<file path="config.mk">
export PLATFORM = ihp-sg13g2
export DESIGN_NAME = ov7670_config_seq
export DESIGN_NICKNAME = d
export VERILOG_FILES = /design/src/rtl/ov7670_config_seq.sv
export SDC_FILE = /design/constraint.sdc
export NUM_CORES = 1
export LEC_CHECK = 0
export BUFFER_PORTS_ARGS = -buffer_cell sg13g2_buf_2
export CORE_AREA = 18 18 148 151
export CTS_BUF_LIST = sg13g2_buf_4
export DETAILED_ROUTE_END_ITERATION = 10
export DIE_AREA = 0 0 166 169
export SYNTH_ARGS = -nofsm -noshare
export SYNTH_HDL_FRONTEND = slang
export SYNTH_SLANG_ARGS = --single-unit
</file>
<file path="constraint.sdc">
create_clock -name clk -period 1.6 [get_ports clk]
set_input_delay 0 -clock clk [delete_from_list [all_inputs] [get_ports clk]]
set_output_delay 0 -clock clk [all_outputs]
set_load 0.01 [all_outputs]
</file>
<file path="src/rtl/ov7670_config_seq.sv">
// OV7670 configuration sequencer: walks the config ROM from address 0 and turns
// each entry into an SCCB write, an SCCB read-back, a timed pause or the end marker.
module ov7670_config_seq #(
    parameter int DELAY_CYCLES = 250000,
    parameter int CNT_W        = $clog2(DELAY_CYCLES + 1)
) (
    input  logic        clk,
    input  logic        rst_n,
    input  logic        start,
    output logic [7:0]  rom_addr,
    output logic        rom_clk_en,
    input  logic [15:0] rom_dout,
    output logic        cmd_valid,
    input  logic        cmd_ready,
    output logic        cmd_rw,
    output logic [7:0]  cmd_reg,
    output logic [7:0]  cmd_wdata,
    input  logic        rsp_valid,
    input  logic        rsp_nack,
    input  logic [7:0]  rsp_rdata,
    output logic        rd_valid,
    output logic [7:0]  rd_reg,
    output logic [7:0]  rd_data,
    output logic        busy,
    output logic        done,
    output logic        nack_err
);

    typedef enum logic [2:0] {IDLE, FETCH, DECODE, ISSUE, WAIT_RSP, DELAY, DONE} state_t;

    localparam logic [CNT_W-1:0] CNT_LOAD = CNT_W'(DELAY_CYCLES - 1);

    state_t           state;
    logic [7:0]       idx;
    logic [CNT_W-1:0] cnt;
    logic             advance;

    // An entry is finished either by its SCCB response or by the pause running out.
    assign advance = (state == WAIT_RSP && rsp_valid) || (state == DELAY && cnt == '0);

    always_ff @(posedge clk or negedge rst_n) begin
        if (!rst_n) begin
            state      <= IDLE;
            idx        <= 8'd0;
            cnt        <= '0;
            rom_addr   <= 8'd0;
            rom_clk_en <= 1'b0;
            cmd_valid  <= 1'b0;
            cmd_rw     <= 1'b0;
            cmd_reg    <= 8'd0;
            cmd_wdata  <= 8'd0;
            rd_valid   <= 1'b0;
            rd_reg     <= 8'd0;
            rd_data    <= 8'd0;
            busy       <= 1'b0;
            done       <= 1'b0;
            nack_err   <= 1'b0;
        end else begin
            rd_valid   <= 1'b0;
            rom_clk_en <= 1'b0;
            case (state)
                IDLE, DONE: begin
                    if (start) begin
                        idx        <= 8'd0;
                        nack_err   <= 1'b0;
                        done       <= 1'b0;
                        busy       <= 1'b1;
                        rom_addr   <= 8'd0;
                        rom_clk_en <= 1'b1;
                        state      <= FETCH;
                    end
                end
                FETCH: state <= DECODE;
                DECODE: begin
                    if (rom_dout == 16'hFFFF) begin
                        state <= DONE;
                        busy  <= 1'b0;
                        done  <= 1'b1;
                    end else if (rom_dout == 16'hFFF0) begin
                        cnt   <= CNT_LOAD;
                        state <= DELAY;
                    end else begin
                        cmd_valid <= 1'b1;
                        state     <= ISSUE;
                        // Register 0xFE is a pseudo-address marking a read-back of val.
                        if (rom_dout[15:8] == 8'hFE) begin
                            cmd_rw    <= 1'b1;
                            cmd_reg   <= rom_dout[7:0];
                            cmd_wdata <= 8'd0;
                        end else begin
                            cmd_rw    <= 1'b0;
                            cmd_reg   <= rom_dout[15:8];
                            cmd_wdata <= rom_dout[7:0];
                        end
                    end
                end
                ISSUE: begin
                    if (cmd_ready) begin
                        cmd_valid <= 1'b0;
                        state     <= WAIT_RSP;
                    end
                end
                WAIT_RSP: begin
                    if (rsp_valid) begin
                        if (rsp_nack) begin
                            nack_err <= 1'b1;
                        end else if (cmd_rw) begin
                            rd_valid <= 1'b1;
                            rd_reg   <= cmd_reg;
                            rd_data  <= rsp_rdata;
                        end
                    end
                end
                DELAY: begin
                    if (cnt != '0) cnt <= cnt - CNT_W'(1);
                end
                default: state <= IDLE;
            endcase

            // The index never wraps: finishing entry 255 ends the sequence.
            if (advance) begin
                if (idx == 8'hFF) begin
                    state <= DONE;
                    busy  <= 1'b0;
                    done  <= 1'b1;
                end else begin
                    idx        <= idx + 8'd1;
                    rom_addr   <= idx + 8'd1;
                    rom_clk_en <= 1'b1;
                    state      <= FETCH;
                end
            end
        end
    end

endmodule

</file>
==> reports/metrics.yaml, run 1 <==
drive_gt1_share_pct: 19.7
path_cells: "and4_2 -> and2_1 -> nand4_1 -> o21ai_1 -> o21ai_1 -> o21ai_1"
die_h_um: 169
fin_crit_ns: 1.47
rows: 34
fin_crit_sh_pct: 91.6
ys_seq_area_share_pct: 56.6
post_cts_resized: 0
synth-seq-cells: 76
crit_fanout: 7
clkTransAtPathRegs_ns: 0.04
skew_ns: 0.00467
whs_ns: 0.0668
routed_wl_mm: 13.3
initial_core_util_pct: 39.5
pin_count: 77
track_usage_pct: 6.60
gp_congestion: 0.520
io_buffers: 76
outcome: "finished with violations"
clk_path_buf_depth: 2
synth.avg_cell_area_sq_um: 17.7
largest_register_ffs: 18
ctsHtreeMaxLevel: 4
slew_headroom_pct: 89.1
crit_type: "flop to flop"
crit_path_end_kind: "flop"
pwr-share-comb_pct: 22.7
clock_power_share_pct: 15.5
slowest_delay_ns: 0.28
firstDrtPassIters: 4
root_buffer: "buf_4"
grt_antenna_before_repair: 0
cp_num_buf_inv: 0
violations: "max-fanout violations"
grt_max_degree: 17
p_leak_uw: 0.578
finalHoldViolations: 0
required_ns: 1.75
ys.warnings.count: 1
hpwl_mm: 9.76
cp-start-kind: "flop"
vias_per_cell: 6.27
cts_tree: "built"
final_common_cell: "buf_2"
core_area_sq_mm: 0.0167
drv_cap: 0
vias: 3304
cts_buffers: 17
worst_slew_pin_slew_ns: 0.274
nWellTaps: 0
cp.arrival_ns: 1.61
syn_inst: 371
detail-route-antenna-nets: 0
die_w_um: 166
dieArea_sq_mm: 0.0281
final_cell_mix: "buf_2, dfrbpq_1, o21ai_1"
antenna_cells_inserted: 0
slew_viol_final: 0
cp_common_cell: "o21ai_1"
clk_latency_ns: 0.28
drv_fanout: 1
min-delay-path-class: "input pin to flop"
crit_family: "simple AND/OR/NAND/NOR gates"
dr.first_iter.drc_count: 184
vdd_drop_max_v: 0.00448
syn_nets: 401
clock_sinks: 76
regMostFlops: "cnt"
power.share.sequential_pct: 61.8
p_sw_uw: 1270
rsz0062_at_grt: "no"
r2r_setup_slack_ns: 0.13
setup_viol: 0
area_delta_synth_final_pct: 25.2
switching_share_pct: 24.4
grt_overflow: 0
grt_pass1_wl_mm: 21.2
wire_per_inst_um: 25.2
max_freq_mhz: 682
drcViolationCount: 0
grt_pass1_vias: 3292
power.density_mw_per_mm2: 632
cp_slowest_cell: "o21ai_1"
intPower_uw: 3940
fin_tns_setup_ns: 0
syn_area_sq_mm: 0.00658
fin_nets: 555
synth_cell_types: 33
## layer usage
layer,part of all wire (%),global-route usage (%),wire length (um),up-vias
Metal5,0,0,0,-
Metal4,4.5,0.411,599,0
Metal3,44,10.2,5780,95
Metal2,52,16.8,6900,1541
Metal1,-,-,-,1668
## cell usage after synthesis (all sizes together)
| library cell | instances | area share [%] |
|---|---|---|
| dfrbpq | 76 | 57 |
| o21ai | 75 | 10 |
| nand2 | 48 | 5.3 |
| a21oi | 24 | 3.5 |
| inv | 21 | 1.7 |
| nor2 | 20 | 2.2 |
| mux2 | 16 | 4.4 |
| buf | 15 | 2.3 |
| a21o | 9 | 1.7 |
| and2 | 7 | 0.96 |
| a22oi | 6 | 0.99 |
| nand3 | 6 | 0.83 |
| nor3 | 6 | 0.94 |
| nor4 | 6 | 1.7 |
| nand4 | 5 | 0.83 |
| nor2b | 5 | 0.69 |
| xnor2 | 5 | 1.1 |
| and4 | 4 | 0.91 |
| or2 | 4 | 0.55 |
| and3 | 3 | 0.58 |
| nand2b | 3 | 0.41 |
| or3 | 3 | 0.58 |
| a221oi | 2 | 0.44 |
| nand3b | 1 | 0.19 |
| xor2 | 1 | 0.22 |
## layout make-up
cell class              instances  area (sq um)
fillers                       941          8410
flip-flops and latches         76          3720
multi-input cells             259          2590
inverters                      21           114
clock buffers                  17           247
repair buffers                150          1540
clock inverters                 4          21.8
## worst paths after layout
kind | from | endpoint | cells after the start
max | idx[0] | state[2] | 6
min | start | nack_err | 4
max reg2reg | idx[0] | state[2] | 6
min reg2reg | nack_err | nack_err | 2
max in group asynchronous | rst_n | rd_reg[5] | 4
min in group asynchronous | rst_n | idx[7] | 2
## tightest hold or removal path, stage by stage
cell and delay, ns:
buf_2 0.09, nand3b_1 0.05, nor2_1 0.08, nor2_1 0.06
## per-stage QoR
stage          area [sq um]  power, uW  utilization [%]  worst slack (ns)  std cells
6_report               8240       5210             49.5             0.135        527
5_1_grt                8240       5490             49.5           0.00521        527
4_1_cts                8230       5250             49.4            0.0905        525
3_5_place_dp           7420       4380             44.6             0.131        471
3_3_place_gp           7420       4360             44.6             0.143        471
2_1_floorplan          6580       3890                -             0.342        371
## cell families after synthesis
family                 after synthesis  synth area share, %
XOR/XNOR                             6                 1.32
multiplexers                        16                 4.41
buffers and inverters               36                 4.05
AO/OA/AOI/OAI                      116                 17.0
AND/OR/NAND/NOR                    121                 16.7
flip-flops                          76                 56.6
## power groups by stage
stage               combinational [uW]  sequential, uW  clock (uW)
global placement                  1120            3240           0
finish                            1180            3220         809
detailed placement                1130            3250           0
CTS                               1190            3220         842
floorplan                          630            3260           0
global route                      1320            3250         917
## repair_timing
item                                    CTS  global route
setup buffers                             0             2
endpoints found under the setup margin    0             4
hold buffers                             33             0
endpoints found under the hold margin    28             0
Power figures use the tool's default switching activity.
==> inputs of run 2 (changes only) <==
--- a/config.mk
+++ b/config.mk
@@ -6,10 +6,10 @@
 export NUM_CORES = 1
 export LEC_CHECK = 0
 export BUFFER_PORTS_ARGS = -buffer_cell sg13g2_buf_2
-export CORE_AREA = 18 18 148 151
+export CORE_AREA = 22 22 152 155
 export CTS_BUF_LIST = sg13g2_buf_4
 export DETAILED_ROUTE_END_ITERATION = 10
-export DIE_AREA = 0 0 166 169
+export DIE_AREA = 0 0 174 177
 export SYNTH_ARGS = -nofsm -noshare
 export SYNTH_HDL_FRONTEND = slang
 export SYNTH_SLANG_ARGS = --single-unit
==> constraint.sdc (replaced) <==
create_clock -name clk -period 1.7 [get_ports clk]
set_input_delay 0 -clock clk [delete_from_list [all_inputs] [get_ports clk]]
set_output_delay 0 -clock clk [all_outputs]
set_load 0.01 [all_outputs]
==> run 2 against run 1 <==
Net effect: the flow still finishes with violations (max-fanout violations); fmax is 2.4% lower; critical path type unchanged; critical endpoint is now rom_addr[3]; hold slack worse by 0.0092 ns; clock-buffer cell count did not move; flip-flop and latch count did not move; combinational power decreased by 8%; final cell count down 0.95%; critical path depth rose by 1; die area is 9.8% higher.
==> reports/metrics.yaml, run 2 (synthesized netlist as in run 1, its figures left out) <==
outcome: "finished with violations"
violations: "max-fanout violations"
wire_per_inst_um: 26.4
post_cts_resized: 0
grt_antenna_before_repair: 0
fin_crit_sh_pct: 88.3
core_area_sq_mm: 0.0171
grt_overflow: 0
cts_buffers: 17
slew_viol_final: 0
dieArea_sq_mm: 0.0308
final_util_pct: 47.8
fin_crit_ns: 1.50
ctsHtreeMaxLevel: 4
cp.arrival_ns: 1.66
cp-start-kind: "flop"
pin_count: 77
firstDrtPassIters: 4
required_ns: 1.86
max_freq_mhz: 666
setup_viol: 0
worst_slew_pin_slew_ns: 0.316
area_delta_synth_final_pct: 24.4
dr.first_iter.drc_count: 205
grt_pass1_vias: 3290
io_buffers: 76
hold_buffers: 33
crit_type: "flop to flop"
cp.depth: 7
power.density_mw_per_mm2: 601
total_power_uw: 4920
clock_sinks: 76
reg2regPathDepth: 7
clk_latency_ns: 0.29
vias_per_cell: 6.20
antenna_cells_inserted: 0
crit_fanout: 8
nWellTaps: 0
cp_num_buf_inv: 1
slowest_delay_ns: 0.29
drive_gt1_share_pct: 19.5
detail-route-antenna-nets: 0
clkTransAtPathRegs_ns: 0.05
grt_max_degree: 17
hpwl_mm: 10.3
clk_path_buf_depth: 2
root_buffer: "buf_4"
min-delay-path-class: "input pin to flop"
fin_tns_setup_ns: 0
slew_headroom_pct: 87.4
rows: 35
drv_cap: 0
cts_tree: "built"
hold_depth: 4
p_leak_uw: 0.611
final_cell_mix: "dfrbpq_1, buf_2, o21ai_1"
die_h_um: 177
track_usage_pct: 6.25
regMostFlops: "cnt"
crit_family: "simple AND/OR/NAND/NOR gates"
routed_wl_mm: 13.8
vias: 3239
largest_register_ffs: 18
vdd_drop_max_v: 0.00811
path_cells: "and4_2 -> and2_1 -> nand4_1 -> a21oi_2 -> buf_1 -> nand2_1 -> o21ai_1"
finalHoldViolations: 0
die_w_um: 174
drcViolationCount: 0
post-cts-setup-buffers: 0
drv_fanout: 1
crit_path_end_kind: "flop"
rsz0062_at_grt: "no"
initial_core_util_pct: 38.4
cp_slowest_cell: "nand4_1"
grt_pass1_wl_mm: 21.8
gp_congestion: 0.546
skew_ns: 0.0102
fin_nets: 550
[run 2: cell types whose count changed in the layout (fill, tap and decap cells not counted)]
cell and delta:
buf_1 -3, buf_2 -1, buf_8 -1
[run 2: tightest hold or removal path, cell delays in order]
cell and delay, ns:
buf_2 0.09, a22oi_1 0.08, a21oi_1 0.07, a21o_1 0.08
[run 2: power by group]
group / internal (uW) / switching (uW)
clock network: 371 / 418
registers: 2860 / 174
logic: 445 / 649
total: 3680 / 1240
[run 2: cell type report]
type                            instances  area [sq um]
Clock buffer                           17           247
Fill cell                             984          8960
Sequential cell                        76          3720
Timing Repair Buffer                  145          1490
Multi-Input combinational cell        259          2590
Clock inverter                          4          21.8
Inverter                               21           114
[run 2: layer usage]
metal   wire length, um  part of all wire, %  up-vias  global-route usage [%]
Metal1                -                    -     1656                       -
Metal2             7590                   55     1503                    16.9
Metal3             5710                   41       80                    9.01
Metal4              476                  3.5        0                   0.120
Metal5                0                    0        -                       0
[run 2: through the flow]
stage	hold WS, ns	area [sq um]	cells	setup slack, ns
2_1_floorplan	0.0970	6580	371	0.442
3_3_place_gp	0.187	7380	468	0.292
3_5_place_dp	0.193	7380	468	0.228
4_1_cts	0.0406	8190	522	0.210
5_1_grt	0.0491	8190	522	0.0428
6_report	0.0576	8190	522	0.198
[run 2: worst paths after layout]
kind / startpoint / endpoint / slack (ns)
worst max-delay path: idx[0] / rom_addr[3] / 0.20
worst min-delay path: start / state[0] / 0.06
worst max register to register: idx[0] / rom_addr[3] / 0.20
worst min register to register: cmd_wdata[4] / cmd_wdata[4] / 0.29
max in group asynchronous: rst_n / cmd_wdata[2] / 0.82
min in group asynchronous: rst_n / idx[6] / 0.32
